## config.mk

```make
export PLATFORM = ihp-sg13g2
export DESIGN_NAME = instruction_fetch_queue_flat
export DESIGN_NICKNAME = d
export VERILOG_FILES = /design/src/rtl/instruction_fetch_queue_if.sv /design/src/rtl/instruction_fetch_queue.sv /design/src/flat_wrapper.sv
export SDC_FILE = /design/constraint.sdc
export NUM_CORES = 1
export LEC_CHECK = 0
export BUFFER_PORTS_ARGS = -buffer_cell sg13g2_buf_4
export CORE_UTILIZATION = 44
export DETAILED_ROUTE_END_ITERATION = 6
export PLACE_DENSITY = 0.7
export SLEW_MARGIN = 0
export SYNTH_ARGS = -nofsm -noshare
export SYNTH_HDL_FRONTEND = slang
export SYNTH_SLANG_ARGS = --single-unit
```

## constraint.sdc

```tcl
create_clock -name clk -period 2.74 [get_ports clk]
set_clock_uncertainty 0.2 [all_clocks]
set_input_delay 0.548 -clock clk [delete_from_list [all_inputs] [get_ports clk]]
set_output_delay 0.548 -clock clk [all_outputs]
set_load 0.01 [all_outputs]
```

## src/rtl/instruction_fetch_queue_if.sv

```systemverilog
// Fetch-queue handshake bundle: memory-side pc/instruction, redirect, and decode-side dequeue.
// Latency: none (wires only); master is the fetch queue, slave is memory plus decode.
// Backpressure: deq_ready from decode stalls the queue; full indicates the queue has no free entry.
interface instruction_fetch_queue_if #(
  parameter int DEPTH = 4
);
  localparam int CW = $clog2(DEPTH + 1);

  logic [31:0]   pc;
  logic [31:0]   inst_in;
  logic          redirect_valid;
  logic [31:0]   redirect_pc;
  logic          deq_ready;
  logic          deq_valid;
  logic [31:0]   deq_inst;
  logic [31:0]   deq_pc;
  logic [CW-1:0] count;
  logic          full;

  modport master (
    output pc, deq_valid, deq_inst, deq_pc, count, full,
    input  inst_in, redirect_valid, redirect_pc, deq_ready
  );

  modport slave (
    input  pc, deq_valid, deq_inst, deq_pc, count, full,
    output inst_in, redirect_valid, redirect_pc, deq_ready
  );
endinterface

```

## src/rtl/instruction_fetch_queue.sv

```systemverilog
// PC generator and DEPTH-entry {pc, inst} buffer in front of decode; FETCH_BYPASS_EN adds an empty-queue bypass.
// Latency: fetch to deq_* is 1 cycle (0 with bypass when decode is ready); redirect to first deq_valid is 2 cycles.
// Backpressure: deq_ready low fills the queue; when it is full the pc freezes until a pop frees a slot.
module instruction_fetch_queue #(
  parameter int          DEPTH     = 4,
  parameter logic [31:0] RESET_PC  = 32'h0000_0000,
  parameter int          MEM_BYTES = 1024
) (
  input logic                    clk,
  input logic                    reset,
  instruction_fetch_queue_if.master fq
);
  localparam int          PW      = $clog2(DEPTH);
  localparam int          CW      = $clog2(DEPTH + 1);
  localparam logic [31:0] PC_MASK = 32'(MEM_BYTES - 1);

  typedef struct packed {
    logic [31:0] pc;
    logic [31:0] inst;
  } entry_t;

  entry_t        mem [DEPTH];
  logic [PW-1:0] rd_ptr;
  logic [PW-1:0] wr_ptr;
  logic [CW-1:0] cnt;
  logic [31:0]   pc_q;

  logic empty;
  logic full_i;
  logic bypass;
  logic pop;
  logic push;
  logic wr_en;

  // Handshake decode: redirect overrides both push and pop; bypass consumes the fetched word without storing it.
  always_comb begin
    empty  = (cnt == '0);
    full_i = (cnt == CW'(DEPTH));
`ifdef FETCH_BYPASS_EN
    bypass = empty & !fq.redirect_valid & fq.deq_ready;
`else
    bypass = 1'b0;
`endif
    pop    = !empty & fq.deq_ready & !fq.redirect_valid;
    push   = !fq.redirect_valid & (!full_i | pop);
    wr_en  = push & !bypass;
  end

  // Head presentation: stored head normally, the live memory word when bypassing an empty queue.
  always_comb begin
    fq.deq_valid = !empty | bypass;
    fq.deq_inst  = mem[rd_ptr].inst;
    fq.deq_pc    = mem[rd_ptr].pc;
    if (bypass) begin
      fq.deq_inst = fq.inst_in;
      fq.deq_pc   = pc_q;
    end
  end

  assign fq.pc    = pc_q;
  assign fq.count = cnt;
  assign fq.full  = full_i;

  // Pointer, occupancy and pc state; reset beats redirect, redirect flushes and reloads the pc.
  always_ff @(posedge clk) begin
    if (reset) begin
      rd_ptr <= '0;
      wr_ptr <= '0;
      cnt    <= '0;
      pc_q   <= RESET_PC;
    end else if (fq.redirect_valid) begin
      rd_ptr <= '0;
      wr_ptr <= '0;
      cnt    <= '0;
      pc_q   <= {fq.redirect_pc[31:2], 2'b00} & PC_MASK;
    end else begin
      if (wr_en) wr_ptr <= wr_ptr + PW'(1);
      if (pop)   rd_ptr <= rd_ptr + PW'(1);
      cnt <= cnt + CW'(wr_en) - CW'(pop);
      if (push)  pc_q <= (pc_q + 32'd4) & PC_MASK;
    end
  end

  // Entry storage; cleared on reset so the idle head reads as zero.
  always_ff @(posedge clk) begin
    if (reset) begin
      for (int i = 0; i < DEPTH; i++) begin
        mem[i] <= '0;
      end
    end else if (wr_en) begin
      mem[wr_ptr] <= '{pc: pc_q, inst: fq.inst_in};
    end
  end
endmodule

```

## src/flat_wrapper.sv

```systemverilog
// flat-port wrapper written by rule: the top's interface ports become plain ports
module instruction_fetch_queue_flat 
#(
  parameter int          DEPTH     = 4,
  parameter logic [31:0] RESET_PC  = 32'h0000_0000,
  parameter int          MEM_BYTES = 1024
)
  (clk, reset, fq_pc, fq_deq_valid, fq_deq_inst, fq_deq_pc, fq_count, fq_full, fq_inst_in, fq_redirect_valid, fq_redirect_pc, fq_deq_ready);
  instruction_fetch_queue_if #(.DEPTH(DEPTH)) fq_i ();
  input logic clk;
  input logic reset;
  output wire logic [$bits(fq_i.pc)-1:0] fq_pc;
  output wire logic [$bits(fq_i.deq_valid)-1:0] fq_deq_valid;
  output wire logic [$bits(fq_i.deq_inst)-1:0] fq_deq_inst;
  output wire logic [$bits(fq_i.deq_pc)-1:0] fq_deq_pc;
  output wire logic [$bits(fq_i.count)-1:0] fq_count;
  output wire logic [$bits(fq_i.full)-1:0] fq_full;
  input wire logic [$bits(fq_i.inst_in)-1:0] fq_inst_in;
  input wire logic [$bits(fq_i.redirect_valid)-1:0] fq_redirect_valid;
  input wire logic [$bits(fq_i.redirect_pc)-1:0] fq_redirect_pc;
  input wire logic [$bits(fq_i.deq_ready)-1:0] fq_deq_ready;
  assign fq_pc = fq_i.pc;
  assign fq_deq_valid = fq_i.deq_valid;
  assign fq_deq_inst = fq_i.deq_inst;
  assign fq_deq_pc = fq_i.deq_pc;
  assign fq_count = fq_i.count;
  assign fq_full = fq_i.full;
  assign fq_i.inst_in = fq_inst_in;
  assign fq_i.redirect_valid = fq_redirect_valid;
  assign fq_i.redirect_pc = fq_redirect_pc;
  assign fq_i.deq_ready = fq_deq_ready;
  instruction_fetch_queue #(.DEPTH(DEPTH), .RESET_PC(RESET_PC), .MEM_BYTES(MEM_BYTES)) u_core (.clk(clk), .reset(reset), .fq(fq_i));
endmodule
```

==> summary.md, run 1 <==
| Metric | Value |
|---|---|
| Top post-synthesis cells by area | `dfrbpq_1, mux2_1, mux4_1, nor2b_1, buf_1` |
| Yosys reg bits | `177` |
| Syn_area_per_cell | `21.12 sq um` |
| TritonCTS Sinks | `177` |
| Root Driver | `buf_8` |
| IO Port Bufs | `96` |
| Final WL | `a little over 30 mm` |
| Clock latency on the worst-skew pair | `roughly 0.37 ns` |
| Commonest non-fill, non-tap cells in the layout | `dfrbpq_1, tiehi, nor2b_1, mux2_1, buf_4` |
| Vias in the first global route | `6695` |
| Power per cell area | `324.2 mW/mm^2` |
| Gr ovfl total | `0` |
| RSZ-0062 raised after global routing | `no` |
| YS warnings | `1` |
| Wire per inst | `27.09 um` |
| Wire length of the first global-routing pass | `~47 mm` |
| Final Hold Fails | `0` |
| CTS tree | `done` |
| Num rows | `50` |
| Total global-route track usage | `0.07875` |
| Dominant cell type by area after synthesis | `dfrbpq_1` |
| Sw Ratio | `0.1615` |
| Crit path kind | `flop to primary output` |
| Initial antenna violation count | `0` |
| CP Buf/Inv Count | `3` |
| Slew Limit Fails | `0` |
| Worst-margin pin slew | `between 0.5 and 0.6 ns` |
| Hold path start | `u_core.mem[3][28]` |
| Min Tclk post-route | `2.363 ns` |
| Layout Cells excl Fill | `1122` |
| Hpwl dp | `22.75 mm` |
| Max VDD drop | `7.931 mV` |
| CTS buffer count | `49` |
| CTS max path bufs | `3` |
| Num ports | `169` |
| DRT antenna net count | `0` |
| Hold slack | `0.1019 ns` |
| Detailed Routing Iterations Pass 1 | `4` |
| CP Cell Sequence | `buf_2 > buf_2 > mux4_1 > buf_4` |
| Share of layout cells above drive strength 1 | `0.1488` |
| Via count | `6023` |
| Placed insts | `~1100` |
| Pint | `5556 uW` |
| Reg clk slew, reported paths | `0.03 ns` |
| Final setup violation count | `0` |
| Violated checks | `fanout limit` |
| Core ar. | `approximately 0.036 sq mm` |
| Post-CTS setup buffer count | `0` |
| Pin count of the biggest net entering global routing | `17` |
| DIE HEIGHT | `228.2 um` |
| CP arrival | `1.62 ns` |
| Post-Syn Instances | `between 700 and 800` |
| Clock Power Share | `0.392` |
| Final Net Count | `1177` |
| Max frequency | `423.2 MHz` |
| Number of max-fanout violations in the final report | `1` |
| Status | `finished with violations` |
| Hold-fix buffers at CTS | `0` |
| Slowest stage delay, CP | `0.34 ns` |
| Synth top area share | `0.5278` |
| Initial Utilization | `0.4505` |
| Drt drc | `0` |
| Crit. End Element | `primary output` |
| Post-Place Setup Slack | `0.4762 ns` |
| Crit start category | `flop` |
| # diodes | `0` |
| P_sw | `1070 uW` |
| Final cycle utilization of the critical path | `0.8625` |
| Vias per inst | `approximately 5.4` |
| Hold crit path type | `flop to flop` |
| Max_cap viols | `0` |
| Max_slew headroom | `0.7754` |
| Comb power frac | `0.061` |
| Tapcells | `0` |
| Area Overhead vs Synth | `24.41%` |
| Sequential area share after synthesis | `0.5278` |
| RR Startpoint | `u_core.fq.count[1]` |
| H-tree depth | `5` |
| Number of gates resized after CTS | `0` |
| Worst EP required | `a little under 2 ns` |
| Seq pwr share | `0.548` |
| Total negative slack | `0 ns` |
| Slowest-stage cell, CP | `dfrbpq_1` |
| GPL Wtd Cong | `0.5149` |
| Cell Area, Synth | `between 0.015 and 0.02 sq mm` |
| Leak Pwr | `1.133 uW` |
| DIE AREA | `0.05209 sq mm` |
| CP most frequent cell | `buf_2` |
| Setup WS post-layout | `0.3768 ns` |
| Crit Path Max Fanout | `8` |
| Total power | `6627 uW` |
| Synth unique cells | `33` |
| Initial DRC Count | `225` |
| Crit path max-delay family | `buffers and inverters` |
| Die width | `228.2 um` |
[sequential cells by signal (all words and copies together), names as in the netlist, named ones only]
name,count
u_core.mem,160
u_core.fq.pc,8
u_core.rd_ptr,2
u_core.wr_ptr,2
u_core.fq.count,3
[cell type report]
class	instances	area (sq um)
Fill cell	1907	16030
Timing Repair Buffer	172	1974
Clock buffer	49	1504
Tie cell	225	1633
Multi-Input combinational cell	439	6330
Clock inverter	15	81.65
Sequential cell	177	8671
Inverter	45	244.9
[layer usage]
| layer | global-route usage | share of wire | wire length, um | up-vias |
|---|---|---|---|---|
| Metal4 | 0 | 0.0085 | 258 | 0 |
| Metal3 | 0.1320 | 0.46 | 14040 | 50 |
| Metal5 | 0 | 0 | 0 | - |
| Metal1 | - | - | - | 3224 |
| Metal2 | 0.1881 | 0.53 | 16090 | 2749 |
[synthesized netlist by cell type]
library cell,instances
a21o_1,1
a21oi_1,10
a21oi_2,2
a221oi_1,1
and2_1,2
and4_1,3
buf_1,84
buf_2,10
buf_4,3
buf_8,18
dfrbpq_1,177
inv_1,45
mux2_1,121
mux4_1,40
nand2_1,7
nand2b_1,1
nand3_1,43
nand3b_1,3
nand4_1,1
nor2_1,14
nor2_2,2
nor2b_1,121
nor2b_2,1
nor3_1,1
nor4_1,3
nor4_2,1
o21ai_1,47
or2_1,4
or3_1,1
tiehi,1
tielo,1
xnor2_1,4
xor2_1,5
[cells by family after synthesis]
logic type             Yosys count  synth area share
other                            2         0.0008835
XOR/XNOR                         9          0.007951
AND/OR/NAND/NOR                208            0.1161
flip-flops                     177            0.5278
buffers and inverters          160           0.08603
AO/OA/AOI/OAI                   61           0.03490
multiplexers                   161            0.2264
[through the flow]
step | utilization | instance area, sq um
floorplan | - | 18050
global placement | 0.5170 | 18850
detailed placement | 0.5170 | 18850
CTS | 0.5604 | 20440
global route | 0.5604 | 20440
finish | 0.5604 | 20440
[power by group through the flow]
| stage | Sequential (uW) | Combinational, uW | Clock [uW] |
|---|---|---|---|
| floorplan | 3640 | 274 | 0 |
| global placement | 3660 | 392 | 0 |
| detailed placement | 3660 | 396 | 0 |
| CTS | 3630 | 398 | 2620 |
| global route | 3630 | 439 | 2740 |
| finish | 3630 | 402 | 2600 |
[path summary, 6_finish.rpt]
| kind | endpoint | slack, ns | cells after the start |
|---|---|---|---|
| max | fq_deq_pc[3] | 0.38 | 4 |
| min | u_core.mem[3][28] | 0.10 | 2 |
| max reg2reg | u_core.mem[1][17] | 0.88 | 5 |
| min reg2reg | u_core.mem[3][28] | 0.10 | 2 |
[worst min-delay path, stage by stage, from the launching register on]
cell and delay [ns]:
dfrbpq_1 0.18, inv_1 0.03, o21ai_1 0.05
Note: power is estimated with default switching activity, not from simulation.
==> run 2: changes to the inputs <==
Settings changed: CORE_UTILIZATION 44 to 60, PLACE_DENSITY 0.7 to 0.91, SKIP_CTS_REPAIR_TIMING set to 1.
==> run 2 against run 1 <==
Compared with the run above:
- the run still ends with fanout limit unresolved
- largest cell class unchanged
- non-clock buffer count did not move
- design area barely moved
- critical path depth did not move
- critical endpoint is now fq_deq_inst[30]
==> summary.md, run 2 (synthesis gave the netlist of run 1 again) <==
| Metric | Value |
|---|---|
| Status | `finished with violations` |
| Violated checks | `fanout limit` |
| Num rows | `43 (-14%)` |
| Total global-route track usage | `0.1033 (+0.02457)` |
| Share of layout cells above drive strength 1 | `0.1390 (-0.009804)` |
| DRT antenna net count | `0 (unchanged)` |
| CTS tree | `done` |
| Fin area | `0.02043 sq mm (about the same)` |
| Seq pwr share | `0.548 (about the same)` |
| Number of max-fanout violations in the final report | `1 (unchanged)` |
| Comb power frac | `0.061 (about the same)` |
| FF-to-FF path depth | `6 (+1)` |
| Area Overhead vs Synth | `24.35% (about the same)` |
| H-tree depth | `5 (unchanged)` |
| CP Buf/Inv Count | `3 (unchanged)` |
| Core ar. | `0.02684 sq mm (-26%)` |
| Wire per inst | `27.38 um (+1.1%)` |
| Gr ovfl total | `0 (unchanged)` |
| Crit path max-delay family | `buffers and inverters` |
| Hold crit path type | `flop to flop` |
| CTS buffer count | `49 (unchanged)` |
| Min Tclk post-route | `2.346 ns (-0.01767 ns)` |
| Reg with most FFs | `u_core.mem` |
| Worst EP required | `1.99 ns (about the same)` |
| Initial DRC Count | `371 (+65%)` |
| # diodes | `0 (unchanged)` |
| Max_cap viols | `0 (unchanged)` |
| CP arrival | `1.60 ns (-0.02 ns)` |
| DIE HEIGHT | `200.5 um (-12%)` |
| Clock Power Share | `0.391 (about the same)` |
| Commonest non-fill, non-tap cells in the layout | `dfrbpq_1, tiehi, nor2b_1, mux2_1, buf_4` |
| Vias per inst | `5.456 (+1.6%)` |
| RSZ-0062 raised after global routing | `no` |
| Multi-input gate area | `0.006330 sq mm (unchanged)` |
| Max VDD drop | `3.453 mV (-56%)` |
| CP Cell Sequence | `buf_2 > buf_1 > mux4_1 > buf_4` |
| Drt drc | `0 (unchanged)` |
| CTS max path bufs | `3 (unchanged)` |
| Num ports | `169 (unchanged)` |
| Slowest-stage cell, CP | `dfrbpq_1` |
| Total negative slack | `0 ns (unchanged)` |
| Leak Pwr | `0.5636 uW (-50%)` |
| DIE AREA | `0.04019 sq mm (-23%)` |
| Reg clk slew, reported paths | `0.03 ns (about the same)` |
| Crit. End Element | `primary output` |
| IO Port Bufs | `96 (unchanged)` |
| Worst R2R Setup Slack | `0.87 ns (about the same)` |
| Max frequency | `426.3 MHz (+0.75%)` |
| Pin count of the biggest net entering global routing | `17 (unchanged)` |
| DP Area | `0.01884 sq mm (about the same)` |
| Largest register FFs | `160 (unchanged)` |
| GPL Wtd Cong | `0.5546 (+7.7%)` |
| Crit Path Max Fanout | `8 (unchanged)` |
| Max_slew headroom | `0.7872 (+0.01183)` |
| Worst path depth | `4 (unchanged)` |
| Slew Limit Fails | `0 (unchanged)` |
| Detailed Routing Iterations Pass 1 | `4 (unchanged)` |
| Sw Ratio | `0.1620 (+0.0004743)` |
| Clock latency on the worst-skew pair | `0.37 ns (about the same)` |
| TritonCTS Sinks | `177 (unchanged)` |
| Wire length of the first global-routing pass | `47.31 mm (+0.46%)` |
| CP endpoint | `fq_deq_inst[30]` |
| Crit start category | `flop` |
| Hold slack | `0.09883 ns (-0.003056 ns)` |
| Register Area | `0.008671 sq mm (unchanged)` |
| Worst-margin pin slew | `0.5336 ns (-0.02967 ns)` |
| Placed insts | `1058 (unchanged)` |
| Worst r2r dst | `u_core.mem[0][8]` |
| Initial antenna violation count | `0 (unchanged)` |
| RR Startpoint | `u_core.fq.count[1]` |
| Initial Utilization | `0.6122 (+0.1617)` |
| Vias in the first global route | `6648 (-0.70%)` |
| Layout Cells excl Fill | `1122 (unchanged)` |
| Final Hold Fails | `0 (unchanged)` |
| Hpwl dp | `22.51 mm (-1.0%)` |
| Die width | `200.5 um (-12%)` |
| Pint | `5556 uW (about the same)` |
| Hold path depth | `2 (unchanged)` |
| Via count | `6122 (+1.6%)` |
| Slowest stage delay, CP | `0.32 ns (-0.02 ns)` |
| Crit path kind | `flop to primary output` |
| P_sw | `1074 uW (+0.35%)` |
| Tapcells | `0 (unchanged)` |
| Final setup violation count | `0 (unchanged)` |
| Final Net Count | `1177 (unchanged)` |
| Final WL | `30.72 mm (+1.1%)` |
| Root Driver | `buf_8` |
| Power per cell area | `324.6 mW/mm^2 (about the same)` |
| # fillers | `1005 (-47%)` |
| Final cycle utilization of the critical path | `0.8560 (-0.006450)` |
[run 2: cell count changes in the layout (fill, tap and decap cells not counted)]
cell / change
buf_4: +2
buf_1: +11
buf_2: -13
[run 2: area by class of cell]
class | instances | share of cell area
sequential | 177 | 0.4244
clock buffer | 49 | 0.07362
inverter | 45 | 0.01199
timing repair buffer | 172 | 0.09618
multi-input combinational | 439 | 0.3099
tie | 225 | 0.07993
clock inverter | 15 | 0.003996
[run 2: tightest hold or removal path, stage by stage (launching register included)]
cell and delay, ns:
dfrbpq_1 0.18, inv_1 0.04, o21ai_1 0.05
[run 2: worst min-delay path by stage]
stage | to | slack (ns) | start
3_3_place_gp | u_core.mem[3][20] | 0.09 | u_core.mem[3][20]
2_1_floorplan | u_core.mem[3][0] | 0.08 | u_core.mem[3][0]
6_report | u_core.mem[3][10] | 0.1 | u_core.mem[3][10]
4_1_cts | u_core.mem[3][10] | 0.10 | u_core.mem[3][10]
3_5_place_dp | u_core.mem[3][19] | 0.09 | u_core.mem[3][19]
5_1_grt | u_core.mem[3][25] | 0.11 | fq_inst_in[25]
[run 2: layer usage]
metal	vias to the layer above	wire length, um	track usage
Metal3	98	13090	0.1574
Metal2	2789	17080	0.2659
Metal4	0	555	0.001331
Metal1	3235	-	-
Metal5	-	0	0
[run 2: power by group through the flow]
stage	sequential (uW)	clock (uW)	combinational, uW
6_report	3630	2600	404
5_1_grt	3630	2730	438
4_1_cts	3630	2610	398
3_5_place_dp	3660	0	394
3_3_place_gp	3660	0	387
2_1_floorplan	3640	0	274
[run 2: through the flow]
step / setup slack, ns / utilization / power (uW)
2_1_floorplan: 1.004 / - / 3918
3_5_place_dp: 0.5345 / 0.7021 / 4054
6_report: 0.3945 / 0.7612 / 6631
4_1_cts: 0.3789 / 0.7612 / 6639
3_3_place_gp: 0.5492 / 0.7021 / 4044
5_1_grt: 0.3102 / 0.7612 / 6804
==> run 3: changes to the inputs <==
Settings changed: REMOVE_ABC_BUFFERS set to 1.
==> run 3 against run 2 <==
Compared with the run above:
- clock-buffer cell count unchanged
- sequential cell count unchanged
- the run still ends with fanout limit unresolved
- sequential share of layout area barely moved
- die area is the same
- maximum frequency grew 1.5%
- routed wire length is 3.6% higher
- design area increased by 0.11%
- sequential power barely moved
- highest routed layer is now Metal5
- clock power barely moved
- global-route usage grew 0.42 points
- via count increased by 2.5%
==> summary.md, run 3 (synthesis gave the netlist of run 1 again) <==
| Metric | Value |
|---|---|
| DRT antenna net count | `0 (unchanged)` |
| Wl on Metal2 | `17.64 mm (+3.3%)` |
| Hold crit path type | `flop to flop` |
| Largest register FFs | `160 (unchanged)` |
| Final WL | `31.82 mm (+3.6%)` |
| CP Cell Sequence | `buf_4 > buf_2 > mux4_1 > buf_4` |
| Hpwl dp | `23.13 mm (+2.7%)` |
| Crit path max-delay family | `buffers and inverters` |
| Leak Pwr | `0.5651 uW (+0.27%)` |
| Wire length of the first global-routing pass | `49.32 mm (+4.2%)` |
| CP Buf/Inv Count | `3 (unchanged)` |
| Final Hold Fails | `0 (unchanged)` |
| IO Port Bufs | `96 (unchanged)` |
| CP most frequent cell | `buf_4` |
| Final Net Count | `1178 (+0.085%)` |
| Clock latency on the worst-skew pair | `0.37 ns (about the same)` |
| H-tree depth | `5 (unchanged)` |
| Final setup violation count | `0 (unchanged)` |
| Root Driver | `buf_8` |
| Final cycle utilization of the critical path | `0.8435 (-0.01247)` |
| Max frequency | `432.7 MHz (+1.5%)` |
| Num rows | `43 (unchanged)` |
| Hold path start | `u_core.mem[3][4]` |
| Violated checks | `fanout limit` |
| RR Startpoint | `u_core.fq.count[2]` |
| Tapcells | `0 (unchanged)` |
| Worst R2R Setup Slack | `0.77 ns (-0.10 ns)` |
| Die width | `200.5 um (unchanged)` |
| Num ports | `169 (unchanged)` |
| DIE AREA | `0.04019 sq mm (unchanged)` |
| Max_slew headroom | `0.7837 (-0.003463)` |
| CTS max path bufs | `3 (unchanged)` |
| Crit start category | `flop` |
| Total global-route track usage | `0.1076 (+0.004234)` |
| Layout Cells excl Fill | `1123 (+0.089%)` |
| Initial Utilization | `0.6122 (unchanged)` |
| Worst EP required | `1.99 ns (about the same)` |
| CTS buffer count | `49 (unchanged)` |
| # fillers | `994 (-1.1%)` |
| Hold path depth | `2 (unchanged)` |
| Detailed Routing Iterations Pass 1 | `4 (unchanged)` |
| Reg with most FFs | `u_core.mem` |
| Drt drc | `0 (unchanged)` |
| Initial DRC Count | `303 (-18%)` |
| Gr ovfl total | `0 (unchanged)` |
| Min Tclk post-route | `2.311 ns (-0.03418 ns)` |
| Share of layout cells above drive strength 1 | `0.1416 (+0.002548)` |
| Core ar. | `0.02684 sq mm (unchanged)` |
| Vias in the first global route | `6836 (+2.8%)` |
| Placed insts | `1059 (+0.095%)` |
| Metal4 routed WL | `939 um (+69%)` |
| Multi-input gate area | `0.006330 sq mm (unchanged)` |
| GPL Wtd Cong | `0.5757 (+3.8%)` |
| Status | `finished with violations` |
| CTS tree | `done` |
| Slowest stage delay, CP | `0.35 ns (+0.03 ns)` |
| RSZ-0062 raised after global routing | `no` |
| Pin count of the biggest net entering global routing | `17 (unchanged)` |
| Vias per inst | `5.590 (+2.5%)` |
| # diodes | `0 (unchanged)` |
| Worst Hold End | `u_core.mem[3][4]` |
| Power per cell area | `324.4 mW/mm^2 (about the same)` |
| Slowest-stage cell, CP | `dfrbpq_1` |
| Via count | `6278 (+2.5%)` |
| DIE HEIGHT | `200.5 um (unchanged)` |
| Register Area | `0.008671 sq mm (unchanged)` |
| Max_cap viols | `0 (unchanged)` |
| Wire per inst | `28.34 um (+3.5%)` |
| Crit Path Max Fanout | `8 (unchanged)` |
| Metal3 wire len | `13.23 mm (+1.1%)` |
| Worst r2r dst | `u_core.mem[2][25]` |
| Crit. End Element | `primary output` |
| Commonest non-fill, non-tap cells in the layout | `dfrbpq_1, tiehi, nor2b_1, mux2_1, buf_4` |
| Worst-margin pin slew | `0.5423 ns (+0.008683 ns)` |
| Slew Limit Fails | `0 (unchanged)` |
| TritonCTS Sinks | `177 (unchanged)` |
| Initial antenna violation count | `0 (unchanged)` |
| Max VDD drop | `3.838 mV (+11%)` |
| FF-to-FF path depth | `6 (unchanged)` |
| Area Overhead vs Synth | `24.48%` |
| Crit path kind | `flop to primary output` |
| Final Core Density | `0.7620 (+0.0008120)` |
| Reg clk slew, reported paths | `0.03 ns (about the same)` |
| CP arrival | `1.56 ns (-0.04 ns)` |
| Number of max-fanout violations in the final report | `1 (unchanged)` |
[run 3: area by class of cell]
type,instances,share of cell area
repair buffers,173,0.09714
multi-input cells,439,0.3095
flip-flops and latches,177,0.4240
inverters,45,0.01198
clock inverters,15,0.003992
tie cells,225,0.07984
clock buffers,49,0.07355
[run 3: metrics by stage]
step                      setup TNS [ns]  cell area (sq um)  setup slack (ns)  power (uW)  hold slack [ns]
after floorplan                   -46.45              16880           -0.5981        3876          0.07630
after global placement                 0              18870            0.4597        4045          0.08832
after detailed placement               0              18870            0.4214        4056          0.09155
after CTS                              0              20450            0.4100        6638           0.1012
after global routing                   0              20450            0.3431        6801           0.1150
final                                  0              20450            0.4287        6635           0.1035
[run 3: worst min-delay path, delay by kind of cell (launching register included)]
| family | cells | cell delay, ns |
|---|---|---|
| buffers and inverters | 1 | 0.04 |
| AOI/OAI and AO/OA | 1 | 0.06 |
| DFF | 1 | 0.17 |
[run 3: per-layer routing]
layer | global-route usage | vias up | share of wire
Metal1 | - | 3240 | -
Metal2 | 0.2775 | 2911 | 0.55
Metal3 | 0.1617 | 125 | 0.42
Metal4 | 0.003550 | 2 | 0.030
Metal5 | 0 | - | 0.00016
[run 3: how the worst max path moves through the flow]
| stage | start | to | slack [ns] | cells past startpoint |
|---|---|---|---|---|
| after global placement | reset | u_core.mem[2][41] | 0.46 | 7 |
| after CTS | flop | fq_deq_inst[2] | 0.41 | 4 |
| after floorplan | fq_redirect_valid | u_core.mem[2][0] | -0.60 | 4 |
| after detailed placement | reset | u_core.mem[2][3] | 0.42 | 7 |
| after global routing | flop | fq_deq_inst[2] | 0.34 | 4 |
| final | flop | fq_deq_inst[23] | 0.43 | 4 |
[run 3: power by group]
part / internal, uW / switching [uW]
combinational: 212 / 196
sequential: 3600 / 35.8
clock: 1750 / 847
